[src/rtl/snax_hwpe_periph_regfile.sv]
// Peripheral-bus target holding the accelerator job-configuration registers and
// the job trigger / status / done-count / soft-clear control.
module snax_hwpe_periph_regfile #(
   parameter int unsigned NumRegs = 16,
   parameter logic [31:0] RegBase = 32'h40,
   parameter int unsigned IdWidth = 5
) (
   input  logic                    clk_i,
   input  logic                    rst_ni,
   input  logic                    periph_req_i,
   output logic                    periph_gnt_o,
   input  logic [31:0]             periph_add_i,
   input  logic                    periph_wen_i,
   input  logic [3:0]              periph_be_i,
   input  logic [31:0]             periph_data_i,
   input  logic [IdWidth-1:0]      periph_id_i,
   output logic                    periph_r_valid_o,
   output logic [31:0]             periph_r_data_o,
   output logic [IdWidth-1:0]      periph_r_id_o,
   output logic [NumRegs*32-1:0]   reg_o,
   output logic                    start_o,
   output logic                    clear_o,
   output logic                    busy_o,
   input  logic                    done_i
);

   localparam int unsigned IdxW = (NumRegs > 1) ? $clog2(NumRegs) : 1;
   localparam logic [29:0] NumRegsW = 30'(NumRegs);

   typedef enum logic {IDLE, RESP} state_e;

   state_e               state_reg, state_next;
   logic [IdWidth-1:0]   resp_id_reg;
   logic [31:0]          resp_data_reg;
   logic                 busy_reg;
   logic                 err_reg;
   logic [31:0]          done_cnt_reg;
   logic                 start_reg;
   logic                 clear_reg;

   logic                 grant;
   logic [29:0]          word;
   logic [31:0]          cfg_off;
   logic                 cfg_hit;
   logic [IdxW-1:0]      cfg_idx;
   logic                 is_write;
   logic                 trig_wr;
   logic                 clr_wr;
   logic                 cfg_wr;
   logic                 job_done;
   logic [31:0]          rdata_mux;

   assign grant    = periph_req_i && (state_reg == IDLE);
   assign word     = periph_add_i[31:2];
   assign cfg_off  = {word, 2'b00} - RegBase;
   assign cfg_hit  = (word >= RegBase[31:2]) && (cfg_off[31:2] < NumRegsW);
   assign cfg_idx  = cfg_off[IdxW+1:2];
   assign is_write = grant && !periph_wen_i;
   assign trig_wr  = is_write && (word == 30'd0);
   assign clr_wr   = is_write && (word == 30'd2);
   // Config registers are locked while a job is running.
   assign cfg_wr   = is_write && cfg_hit && !busy_reg;
   assign job_done = done_i && busy_reg;

   always_comb begin
      rdata_mux = '0;
      if (cfg_hit) begin
         rdata_mux = reg_o[{cfg_idx, 5'b00000} +: 32];
      end else if (word == 30'd1) begin
         rdata_mux = {30'b0, err_reg, busy_reg};
      end else if (word == 30'd3) begin
         rdata_mux = done_cnt_reg;
      end
   end

   for (genvar gi = 0; gi < NumRegs; gi++) begin : g_cfg
      logic [31:0] cfg_reg;
      always_ff @(posedge clk_i or negedge rst_ni) begin
         if (!rst_ni) begin
            cfg_reg <= '0;
         end else if (clr_wr) begin
            cfg_reg <= '0;
         end else if (cfg_wr && (cfg_idx == IdxW'(gi))) begin
            for (int b = 0; b < 4; b++) begin
               if (periph_be_i[b]) cfg_reg[8*b +: 8] <= periph_data_i[8*b +: 8];
            end
         end
      end
      assign reg_o[32*gi +: 32] = cfg_reg;
   end

   always_comb begin
      state_next = state_reg;
      case (state_reg)
         IDLE: if (grant) state_next = RESP;
         RESP: state_next = IDLE;
         default: state_next = IDLE;
      endcase
   end

   always_ff @(posedge clk_i or negedge rst_ni) begin
      if (!rst_ni) begin
         state_reg     <= IDLE;
         resp_id_reg   <= '0;
         resp_data_reg <= '0;
         busy_reg      <= 1'b0;
         err_reg       <= 1'b0;
         done_cnt_reg  <= '0;
         start_reg     <= 1'b0;
         clear_reg     <= 1'b0;
      end else begin
         state_reg <= state_next;
         if (grant) begin
            resp_id_reg   <= periph_id_i;
            // Reads return the value seen before this edge's updates.
            resp_data_reg <= periph_wen_i ? rdata_mux : 32'h0;
         end
         start_reg <= trig_wr && !busy_reg;
         clear_reg <= clr_wr;
         if (clr_wr) begin
            busy_reg     <= 1'b0;
            err_reg      <= 1'b0;
            done_cnt_reg <= '0;
         end else begin
            if (trig_wr && !busy_reg) busy_reg <= 1'b1;
            else if (job_done)        busy_reg <= 1'b0;
            if (trig_wr && busy_reg)  err_reg <= 1'b1;
            if (job_done)             done_cnt_reg <= done_cnt_reg + 32'd1;
         end
      end
   end

   assign periph_gnt_o     = grant;
   assign periph_r_valid_o = (state_reg == RESP);
   assign periph_r_data_o  = (state_reg == RESP) ? resp_data_reg : 32'h0;
   assign periph_r_id_o    = (state_reg == RESP) ? resp_id_reg : '0;
   assign start_o          = start_reg;
   assign clear_o          = clear_reg;
   assign busy_o           = busy_reg;

endmodule
[config.mk]
export PLATFORM = ihp-sg13g2
export DESIGN_NAME = snax_hwpe_periph_regfile
export DESIGN_NICKNAME = d
export VERILOG_FILES = /design/src/rtl/snax_hwpe_periph_regfile.sv
export SDC_FILE = /design/constraint.sdc
export NUM_CORES = 1
export LEC_CHECK = 0
export ABC_AREA = 0
export BUFFER_PORTS_ARGS = -buffer_cell sg13g2_buf_2
export CORE_MARGIN = 35
export CORE_UTILIZATION = 35
export DETAILED_ROUTE_END_ITERATION = 10
export HOLD_SLACK_MARGIN = 0.03
export PLACE_DENSITY = 0.59
export SYNTH_ARGS = -nofsm -noshare
export SYNTH_HDL_FRONTEND = slang
export SYNTH_SLANG_ARGS = --single-unit
export TNS_END_PERCENT = 5
[constraint.sdc]
create_clock -name clk_i -period 4.1 [get_ports clk_i]
set_input_delay 0 -clock clk_i [delete_from_list [all_inputs] [get_ports clk_i]]
set_output_delay 0 -clock clk_i [all_outputs]
set_load 0.05 [all_outputs]
==> results of run 1 <==
-- path summary, 6_finish.rpt --
path | startpoint | slack [ns] | end | cells after the start
hold / removal | periph_add_i[28] | 0.16 | g_cfg[14].cfg_reg[30] | 6
max in group asynchronous | rst_ni | 2.78 | g_cfg[14].cfg_reg[3] | 7
hold reg to reg | err_reg | 0.31 | err_reg | 2
setup reg to reg | periph_r_valid_o | 1.20 | busy_o | 10
setup / recovery | periph_r_valid_o | 1.20 | busy_o | 10
min in group asynchronous | rst_ni | 0.17 | g_cfg[2].cfg_reg[21] | 2
-- critical path: stages, from the launching register on --
cell and delay [ns]:
dfrbpq_1 0.23, nand2b_2 0.26, nor3_2 0.16, dlygate4sd3_1 0.42
nand2_1 0.11, nor3_2 0.52, buf_4 0.31, buf_1 0.10
buf_1 0.19, nor3_1 0.09, dlygate4sd3_1 0.39
-- cell usage after synthesis, drive strengths merged --
library cell,count
and3,6
o21ai,256
nor2b,259
inv,19
xnor2,24
a221oi,2
nand2b,5
a21oi,226
or4,2
or3,2
and4,10
nand4,88
nand3,284
nor2,50
and2,84
nand2,61
or2,2
mux4,128
xor2,7
dfrbpq,586
buf,405
nor3,43
nor4,15
mux2,265
a22oi,95
-- power by group --
part | total (mW) | switching, mW | internal, mW
registers | 7.79 | 0.0197 | 7.77
logic | 0.562 | 0.326 | 0.236
clock network | 5.30 | 1.82 | 3.47
total | 13.7 | 2.17 | 11.5
-- metrics by stage --
step	hold WS (ns)	setup WS, ns	util (%)
5_1_grt	0.0513	1.00	40.0
3_3_place_gp	0.197	1.52	37.0
2_1_floorplan	0.0970	2.64	-
3_5_place_dp	0.195	1.49	37.0
4_1_cts	0.0459	1.13	40.0
6_report	0.163	1.20	40.0
-- cell families after synthesis --
| logic type | Yosys count |
|---|---|
| AND/OR/NAND/NOR | 911 |
| multiplexers | 393 |
| flip-flops | 586 |
| buffers and inverters | 424 |
| AO/OA/AOI/OAI | 579 |
| XOR/XNOR | 31 |
-- routing by layer --
metal,up-vias,global-route usage [%]
Metal1,13000,-
Metal2,12700,24.2
Metal3,616,18.0
Metal4,13,0.260
Metal5,-,0.0553
-- cell type report --
type	count	area share (%)
diodes	2	0.0158
clock buffers	98	6.45
clock inverters	1	0.00790
inverters	19	0.155
multi-input cells	1914	36.3
flip-flops and latches	586	41.7
repair buffers	1234	15.4
==> metrics.md, run 1 <==
| Metric | Value |
|---|---|
| Status | `finished with violations` |
| Failing checks | `fanout limit` |
| Type of origin of the critical path | `register` |
| Die height | `488 um` |
| Yosys warning count | `1` |
| Top cell type's share of synthesized area | `46.9%` |
| DIE AREA | `0.238 mm^2` |
| Number of post-CTS setup repair buffers | `0` |
| Placed Area | `0.0636 mm^2` |
| Multiplexer area fraction after synthesis | `15.8%` |
| Period utilisation layout | `70.7%` |
| Xor-xnor portion of the synthesized cell area | `0.736%` |
| Power per Cell Area | `198 mW/mm^2` |
| Register Area | `0.0287 mm^2` |
| Largest net degree at the start of global routing | `17` |
| Clk Latency, worst-skew pair | `0.37 ns` |
| Max-Cap Viols | `0` |
| Setup crit end kind | `register` |
| Final instance area | `0.0689 mm^2` |
| Synth area leaders | `dfrbpq_1 (47%), mux4_1 (8.0%), mux2_1 (7.9%), buf_8 (5.3%), a21oi_2 (4.3%)` |
| Main combinational cell family by area after synthesis | `multiplexers` |
| TritonCTS clock tree | `done` |
| Max-fanout violation count | `2` |
| Slew HR | `63.8%` |
| Worst VDD drop | `3.96 mV` |
| DRT antenna net count | `0` |
| H-tree lvl count | `4` |
| Synthesized area per cell | `20.9 um^2` |
| I/O pins | `632` |
| Final GP Congestion | `0.569` |
| Die outline width | `488 um` |
| Simple-gate portion of the synthesized area | `13.8%` |
| Final wirelength | `200000 um` |
| Critical Path Fanout Max | `8` |
| Pleak | `6890 nW` |
| Setup repair after global routing missed its margin | `no` |
| Compound-Gate Fraction of Synth Area | `10.5%` |
| Starting density of the core | `35.6%` |
| Setup TNS | `0 ns` |
| Final Net Count | `3924` |
| Clk buf depth | `3` |
| Total track usage | `10.5%` |
| Vias per Instance | `6.82` |
| Taps Inserted | `0` |
| Synth Register Bits | `586` |
| Most frequent cells in the layout | `buf_2 (643), dfrbpq_1 (586), buf_1 (535)` |
| Total number of vias | `26300` |
| First-pass GRT wire length | `270000 um` |
| Dpl cells | `3701` |
| Max Transition Viols Final | `0` |
| Hold-fix buffers, CTS | `48` |
| Post-synth top area cell | `dfrbpq_1` |
| Num CTS Buffers | `91` |
| Clock Pin Slew Worst Setup and Hold Paths | `0.03 ns` |
| GR Overflow Total | `0` |
| Max frequency | `0.345 GHz` |
| Max Used Layer | `Metal5` |
| Num Clock Sinks | `586` |
| Number of flip-flops in the largest register | `512` |
| CTS resizes | `0` |
| Min-Delay Path Class | `in -> reg` |
| Layout Cells excl Fill | `3854` |
| Layout area overhead | `12.7%` |
| Cell count after synthesis | `2924` |
| WL/cell | `51.8 um` |
| Leading cell type in the layout, fill and taps excluded | `buf_2` |
| CTS Root Cell | `buf_16` |
| Rows | `109` |
| Initial DRC Count | `1486` |
| Drt pass-1 iters | `5` |
| Crit path kind | `reg -> reg` |
| Arr. time, crit path | `3.13 ns` |
| Final worst path period need | `2.90 ns` |
| Antenna violations before repair | `1` |
| Distinct cells, synth | `36` |
| Residual DRC | `0` |
| Worst Max-Slew Pin Slew | `0.906 ns` |
| Synth Net Count | `3002` |
| Vias in the first global route | `27400` |
| Wl on Metal2 | `99800 um` |
| CORE AREA | `0.172 mm^2` |
| Clk_skew | `0.0350 ns` |
| Metal3 WL post-DR | `94200 um` |
| Metal4 wire len | `5300 um` |
| # fillers | `10500` |
| IO buf count | `629` |
| Sequential area share after synthesis | `46.9%` |
| Area taken by multi-input logic gates | `0.0250 mm^2` |
| DP HPWL | `159000 um` |
| CP required | `4.33 ns` |
| Final hold violation count | `0` |
| Total power | `13.7 mW` |
| Final Setup Violations | `0` |
| Layout cell share with drive strength beyond 1 | `24.4%` |
| Synthesized area | `0.0612 mm^2` |
No activity file was read; power rests on OpenSTA's default activity.
==> run 2, diff against run 1 <==
Settings changed: ABC_AREA 0 to 1, PLACE_DENSITY 0.59 to 0.6.
Clock period 4.1 ns to 2.9 ns, I/O delays scaled along.
==> run 2 against run 1 <==
The flow still finishes with violations (fanout limit); combinational power is 29% higher; largest cell class unchanged; sequential power increased by 36%; critical endpoint is now g_cfg[0].cfg_reg[9]; flip-flop and latch count stayed put.
==> metrics.md, run 2 <==
| Metric | Value |
|---|---|
| Status | `finished with violations (unchanged)` |
| Failing checks | `fanout limit (unchanged)` |
| Distinct cells, synth | `32 (was 36)` |
| Slew HR | `61.1% (was 63.8%)` |
| Max frequency | `0.372 GHz (was 0.345 GHz)` |
| Drt pass-1 iters | `6 (was 5)` |
| Sequential area share after synthesis | `52.0% (was 46.9%)` |
| Placed Area | `0.0587 mm^2 (was 0.0636 mm^2)` |
| CTS Root Cell | `buf_16 (unchanged)` |
| Setup TNS | `0 ns (unchanged)` |
| Final Setup Violations | `0 (unchanged)` |
| Max-Cap Viols | `0 (unchanged)` |
| Metal4 wire len | `6910 um (was 5300 um)` |
| Hold slack | `0.111 ns (was 0.163 ns)` |
| Sw frac | `16.6% (was 15.9%)` |
| Post-synth top area cell | `dfrbpq_1 (unchanged)` |
| Synth area leaders | `dfrbpq_1 (52%), nand2_1 (14%), a22oi_1 (5.6%), buf_8 (4.1%), o21ai_1 (3.8%) (was dfrbpq_1 (47%), mux4_1 (8.0%), mux2_1 (7.9%), buf_8 (5.3%), a21oi_2 (4.3%))` |
| Final worst path period need | `2.69 ns (was 2.90 ns)` |
| Switching pwr | `3.13 mW (was 2.17 mW)` |
| Top cell type's share of synthesized area | `52.0% (was 46.9%)` |
| Total power | `18.8 mW (was 13.7 mW)` |
| Logic gate share of total power | `3.9% (was 4.1%)` |
| # diodes | `0 (was 2)` |
| Final GP Congestion | `0.588 (was 0.569)` |
| Final core occ | `40.9% (was 40.0%)` |
| Final wirelength | `184000 um (was 200000 um)` |
| Synthesized area per cell | `16.3 um^2 (was 20.9 um^2)` |
| Max Transition Viols Final | `0 (unchanged)` |
| Share of power burned in registers | `56.2% (was 57.1%)` |
| Worst Hold Path Cells | `4 (was 6)` |
| Metal3 WL post-DR | `85900 um (was 94200 um)` |
| Power per Cell Area | `294 mW/mm^2 (was 198 mW/mm^2)` |
| I/O pins | `632 (unchanged)` |
| Register Area | `0.0287 mm^2 (unchanged)` |
| DIE AREA | `0.218 mm^2 (was 0.238 mm^2)` |
| Layout cell share with drive strength beyond 1 | `21.9% (was 24.4%)` |
| Most frequent cells in the layout | `nand2_1 (1053), buf_2 (651), dfrbpq_1 (586) (was buf_2 (643), dfrbpq_1 (586), buf_1 (535))` |
| Setup repair after global routing missed its margin | `no (unchanged)` |
| Clk buf depth | `3 (unchanged)` |
| Total track usage | `10.5% (about the same)` |
| Synth Register Bits | `586 (unchanged)` |
| WL/cell | `42.8 um (was 51.8 um)` |
| Leading cell type in the layout, fill and taps excluded | `nand2_1 (was buf_2)` |
| Clk_skew | `0.0208 ns (was 0.0350 ns)` |
| Clock Pin Slew Worst Setup and Hold Paths | `0.02 ns (was 0.03 ns)` |
| Rows | `104 (was 109)` |
| Max-fanout violation count | `1 (was 2)` |
| Starting density of the core | `35.4% (was 35.6%)` |
| CP required | `3.13 ns (was 4.33 ns)` |
| Synthesized area | `0.0553 mm^2 (was 0.0612 mm^2)` |
| Post-synth top cells | `nand2_1 (1053), dfrbpq_1 (586), a22oi_1 (286) (was dfrbpq_1 (586), nand3_1 (284), mux2_1 (265))` |
| Vias per Instance | `6.39 (was 6.82)` |
| DP HPWL | `150000 um (was 159000 um)` |
| Final Net Count | `4364 (was 3924)` |
| Layout area overhead | `15.6% (was 12.7%)` |
| Initial DRC Count | `2050 (was 1486)` |
| GR Overflow Total | `0 (unchanged)` |
| Crit path kind | `reg -> reg (unchanged)` |
| # fillers | `9694 (was 10500)` |
| Yosys warning count | `1 (unchanged)` |
| Residual DRC | `0 (unchanged)` |
| TritonCTS clock tree | `done (unchanged)` |
| Num CTS Buffers | `91 (unchanged)` |
| IO buf count | `629 (unchanged)` |
| Period utilisation layout | `92.6% (was 70.7%)` |
| Critical Path Fanout Max | `8 (unchanged)` |
| Taps Inserted | `0 (unchanged)` |
| H-tree lvl count | `4 (unchanged)` |
| Setup crit end kind | `register (unchanged)` |
| Pleak | `6120 nW (was 6890 nW)` |
| Antenna violations before repair | `0 (was 1)` |
| Number of flip-flops in the largest register | `512 (unchanged)` |
| Cell count after synthesis | `3397 (was 2924)` |
| Clock power frac | `40.0% (was 38.8%)` |
| DRT antenna net count | `0 (unchanged)` |
| Min-Delay Path Class | `in -> reg (unchanged)` |
| Wl on Metal2 | `90500 um (was 99800 um)` |
| CORE AREA | `0.156 mm^2 (was 0.172 mm^2)` |
| Synth Net Count | `3475 (was 3002)` |
| Ys flop type | `dfrbpq_1 (unchanged)` |
| Final instance area | `0.0639 mm^2 (was 0.0689 mm^2)` |
| Die outline width | `467 um (was 488 um)` |
| Total number of vias | `27400 (was 26300)` |
| Final hold violation count | `0 (unchanged)` |
| Largest net degree at the start of global routing | `17 (unchanged)` |
| Die height | `467 um (was 488 um)` |
| Area taken by multi-input logic gates | `0.0192 mm^2 (was 0.0250 mm^2)` |
| Clk Latency, worst-skew pair | `0.35 ns (was 0.37 ns)` |
| Type of origin of the critical path | `register (unchanged)` |
| Pint | `15.7 mW (was 11.5 mW)` |
| First-pass GRT wire length | `248000 um (was 270000 um)` |
| Worst Max-Slew Pin Slew | `0.975 ns (was 0.906 ns)` |
| Worst reg-to-reg path cell count | `9 (was 10)` |
| Leading cell type by number of instances after synthesis | `nand2_1 (was dfrbpq_1)` |
| Vias in the first global route | `26800 (was 27400)` |
| Num Clock Sinks | `586 (unchanged)` |
| Arr. time, crit path | `2.91 ns (was 3.13 ns)` |
| Worst VDD drop | `19.0 mV (was 3.96 mV)` |
==> run 2: logic make-up (layout without fill, tap and decap cells) <==
kind of cell | Yosys count | count (layout) | share of synthesized area, %
simple gates | 1521 | 1521 | 22.4
compound gates | 681 | 681 | 12.1
mux | 5 | 5 | 0.164
flops | 586 | 586 | 52.0
buf+inv | 604 | 1499 | 13.4
==> run 2: per-stage QoR <==
| stage | std cells | worst slack, ns |
|---|---|---|
| 4_1_cts | 4292 | 0.261 |
| 5_1_grt | 4292 | 0.00616 |
| 6_report | 4292 | 0.214 |
| 3_5_place_dp | 4149 | 0.262 |
| 3_3_place_gp | 4149 | 0.357 |
| 2_1_floorplan | 3397 | 1.25 |
==> run 2: path summary, 6_finish.rpt <==
path / startpoint / endpoint / slack [ns]
setup reg to reg: periph_r_valid_o / g_cfg[0].cfg_reg[9] / 0.21
min in group asynchronous: rst_ni / g_cfg[14].cfg_reg[19] / 0.15
hold reg to reg: resp_data_reg[18] / resp_data_reg[18] / 0.28
max in group asynchronous: rst_ni / g_cfg[14].cfg_reg[1] / 1.77
hold / removal: done_i / done_cnt_reg[14] / 0.11
setup / recovery: periph_r_valid_o / g_cfg[0].cfg_reg[9] / 0.21
==> run 2: final cells by class <==
| cell class | instances | area share, % |
|---|---|---|
| sequential | 586 | 44.9 |
| multi-input combinational | 2207 | 30.0 |
| timing repair buffer | 1099 | 15.1 |
| clock buffer | 98 | 6.96 |
| inverter | 301 | 2.99 |
| clock inverter | 1 | 0.00852 |
==> run 2: metal layers <==
metal   GRT usage (%)  up-vias  share of wire [%]
Metal5              0        -              0.074
Metal4          0.177       14                3.8
Metal3           17.7      835                 47
Metal2           24.6    13200                 49
Metal1              -    13400                  -
==> run 2: what timing repair did <==
action / CTS / global route
hold buffers: 44 / 0
setup endpoints to repair: 0 / 10
hold endpoints to repair: 161 / 0
setup buffers: 0 / 0
resized for setup: 0 / 2
==> run 2: critical path, cell delays in order (launching register included) <==
cell and delay, ns:
dfrbpq_1 0.23, nor2b_1 0.15, inv_2 0.14, nor3_1 0.15, nand4_1 0.36, o21ai_1 0.89, buf_2 0.33, nand2_2 0.18
nand2_1 0.07, nand2_1 0.05
==> run 2: power groups by stage <==
| stage | clock, mW | sequential (mW) | combinational, mW |
|---|---|---|---|
| after global placement | 0 | 10.6 | 0.694 |
| after global routing | 7.80 | 10.6 | 0.795 |
| final | 7.51 | 10.6 | 0.727 |
| after detailed placement | 0 | 10.6 | 0.694 |
| after CTS | 7.50 | 10.6 | 0.733 |
| after floorplan | 0 | 10.6 | 0.373 |
==> run 3, diff against run 2 <==
Settings changed: CORE_UTILIZATION 35 to 53, PLACE_DENSITY 0.6 to 0.83.
==> run 3 against run 2 <==
The flow still finishes with violations (fanout limit); non-clock buffer count up 6; register-to-register slack better by 0.02 ns; cell area down 0.10%; clock power down 2%; critical path depth up 5; global-route usage up 3.3 points; worst hold slack better by 0.0071 ns; clock skew down 0.0027 ns; sequential power about the same; critical path type unchanged; critical endpoint is now g_cfg[12].cfg_reg[10].
==> metrics.md, run 3 (synthesized netlist as in run 2, its figures left out) <==
| Metric | Value |
|---|---|
| Vias in the first global route | `27100 (was 26800)` |
| Power per Cell Area | `292 mW/mm^2 (was 294 mW/mm^2)` |
| Final hold violation count | `0 (unchanged)` |
| Clk buf depth | `3 (unchanged)` |
| Max-Cap Viols | `0 (unchanged)` |
| Final Net Count | `4370 (was 4364)` |
| Hold-fix buffers, CTS | `44 (unchanged)` |
| Critical Path Sink | `g_cfg[12].cfg_reg[10] (was g_cfg[0].cfg_reg[9])` |
| Sw frac | `16.1% (was 16.6%)` |
| Crit path kind | `reg -> reg (unchanged)` |
| Worst VDD drop | `4.97 mV (was 19.0 mV)` |
| Starting density of the core | `54.0% (was 35.4%)` |
| Setup repair after global routing missed its margin | `no (unchanged)` |
| Final worst path period need | `2.67 ns (was 2.69 ns)` |
| Antenna violations before repair | `0 (unchanged)` |
| Die height | `393 um (was 467 um)` |
| Worst reg-to-reg path cell count | `14 (was 9)` |
| DRT antenna net count | `0 (unchanged)` |
| Final GP Congestion | `0.622 (was 0.588)` |
| Pleak | `2870 nW (was 6120 nW)` |
| Failing checks | `fanout limit (unchanged)` |
| Period utilisation layout | `91.9% (was 92.6%)` |
| Max-fanout violation count | `1 (unchanged)` |
| Leading cell type in the layout, fill and taps excluded | `nand2_1 (unchanged)` |
| Final WS setup | `0.235 ns (was 0.214 ns)` |
| CORE AREA | `0.102 mm^2 (was 0.156 mm^2)` |
| R2R Setup Slk | `0.23 ns (was 0.21 ns)` |
| Final instance area | `0.0638 mm^2 (was 0.0639 mm^2)` |
| Rows | `84 (was 104)` |
| I/O pins | `632 (unchanged)` |
| Arr. time, crit path | `2.89 ns (was 2.91 ns)` |
| Num Clock Sinks | `586 (unchanged)` |
| Share of power burned in registers | `56.6% (was 56.2%)` |
| Placed Area | `0.0587 mm^2 (about the same)` |
| CTS resizes | `0 (unchanged)` |
| First-pass GRT wire length | `236000 um (was 248000 um)` |
| Status | `finished with violations (unchanged)` |
| # fillers | `5007 (was 9694)` |
| IO buf count | `629 (unchanged)` |
| Most frequent cells in the layout | `nand2_1 (1053), buf_2 (644), dfrbpq_1 (586) (was nand2_1 (1053), buf_2 (651), dfrbpq_1 (586))` |
| Total number of vias | `28700 (was 27400)` |
| Hold slack | `0.118 ns (was 0.111 ns)` |
| CTS Root Cell | `buf_16 (unchanged)` |
| Worst Max-Slew Pin Slew | `0.715 ns (was 0.975 ns)` |
| Total track usage | `13.8% (was 10.5%)` |
| GR Overflow Total | `0 (unchanged)` |
| Number of flip-flops in the largest register | `512 (unchanged)` |
| Drt pass-1 iters | `5 (was 6)` |
| Dpl ws | `0.356 ns (was 0.262 ns)` |
| Logic gate share of total power | `3.8% (was 3.9%)` |
| Layout cell share with drive strength beyond 1 | `21.5% (was 21.9%)` |
| Residual DRC | `0 (unchanged)` |
| Max Transition Viols Final | `0 (unchanged)` |
| Clk_skew | `0.0181 ns (was 0.0208 ns)` |
| RR Startpoint | `periph_r_valid_o (unchanged)` |
| Vias per Instance | `6.69 (was 6.39)` |
| DP HPWL | `136000 um (was 150000 um)` |
| Die outline width | `393 um (was 467 um)` |
| Dpl cells | `4155 (was 4149)` |
| Taps Inserted | `0 (unchanged)` |
| Area taken by multi-input logic gates | `0.0192 mm^2 (about the same)` |
| H-tree lvl count | `4 (unchanged)` |
| Type of origin of the critical path | `register (unchanged)` |
| Max frequency | `0.375 GHz (was 0.372 GHz)` |
| Initial DRC Count | `2504 (was 2050)` |
| Largest net degree at the start of global routing | `17 (unchanged)` |
| Slew HR | `71.5% (was 61.1%)` |
| R2R Path End | `g_cfg[12].cfg_reg[10] (was g_cfg[0].cfg_reg[9])` |
| Total power | `18.7 mW (was 18.8 mW)` |
| DIE AREA | `0.154 mm^2 (was 0.218 mm^2)` |
| Switching pwr | `2.99 mW (was 3.13 mW)` |
| Clock power frac | `39.6% (was 40.0%)` |
| Crit path from | `periph_r_valid_o (unchanged)` |
| Clk Latency, worst-skew pair | `0.35 ns (about the same)` |
| Critical Path Fanout Max | `8 (unchanged)` |
| CP required | `3.13 ns (about the same)` |
| Layout area overhead | `15.5% (was 15.6%)` |
| Min-Delay Path Class | `in -> reg (unchanged)` |
| Final wirelength | `170000 um (was 184000 um)` |
| Number of post-CTS setup repair buffers | `0 (unchanged)` |
| Layout Cells excl Fill | `4297 (was 4292)` |
| Setup TNS | `0 ns (unchanged)` |
| WL/cell | `39.5 um (was 42.8 um)` |
| TritonCTS clock tree | `done (unchanged)` |
| Final Setup Violations | `0 (unchanged)` |
| Num CTS Buffers | `91 (unchanged)` |
| # diodes | `0 (unchanged)` |
| Pint | `15.7 mW (about the same)` |
| Register Area | `0.0287 mm^2 (unchanged)` |
| Setup crit end kind | `register (unchanged)` |
| Final core occ | `62.3% (was 40.9%)` |
| Clock Pin Slew Worst Setup and Hold Paths | `0.02 ns (about the same)` |
==> run 3: changes by cell type in the layout (fill, tap and decap cells not counted) <==
cell / change
inv_1: -1
buf_2: -7
buf_1: +19
buf_4: -2
buf_8: -4
a21oi_2: -2
a21oi_1: +2
==> run 3: area by class of cell <==
cell class	instances	share of cell area [%]
Multi-Input combinational cell	2207	30.0
Timing Repair Buffer	1105	15.0
Sequential cell	586	45.0
Clock buffer	98	6.96
Inverter	301	2.99
==> run 3: worst max-delay path, stage by stage, from the launching register on <==
cell           delay (ns)
dfrbpq_1             0.22
nor2b_1              0.13
inv_2                0.09
buf_1                0.13
nor3_1               0.15
nand3_1              0.12
buf_1                0.18
buf_1                0.19
nor4_2               0.34
a21oi_1              0.21
buf_1                0.23
inv_4                0.11
nand2_1              0.07
nand2_1              0.04
dlygate4sd3_1        0.36
==> run 3: metal layers <==
| metal | up-vias | wire [um] | part of all wire (%) | track usage [%] |
|---|---|---|---|---|
| Metal5 | - | 1310 | 0.77 | 0.351 |
| Metal4 | 45 | 13200 | 7.8 | 0.972 |
| Metal3 | 1649 | 76600 | 45 | 22.2 |
| Metal2 | 13700 | 78400 | 46 | 32.5 |
| Metal1 | 13400 | - | - | - |
==> run 3: power groups by stage <==
stage	Combinational (mW)	Clock, mW	Sequential (mW)
after floorplan	0.373	0	10.6
after global placement	0.647	0	10.6
after detailed placement	0.656	0	10.6
after CTS	0.697	7.35	10.6
after global routing	0.763	7.64	10.6
final	0.713	7.38	10.6
==> run 3: how the worst min path moves through the flow <==
stage / start / endpoint / slack (ns) / cells after the start
floorplan: rst_ni / busy_o / 0.1 / 0
global placement: periph_id_i[3] / resp_id_reg[3] / 0.20 / 2
global route: rst_ni / g_cfg[8].cfg_reg[14] / 0.06 / 2
finish: periph_data_i[13] / g_cfg[15].cfg_reg[13] / 0.12 / 5
CTS: periph_data_i[13] / g_cfg[15].cfg_reg[13] / 0.06 / 5
detailed placement: periph_id_i[2] / resp_id_reg[2] / 0.20 / 2
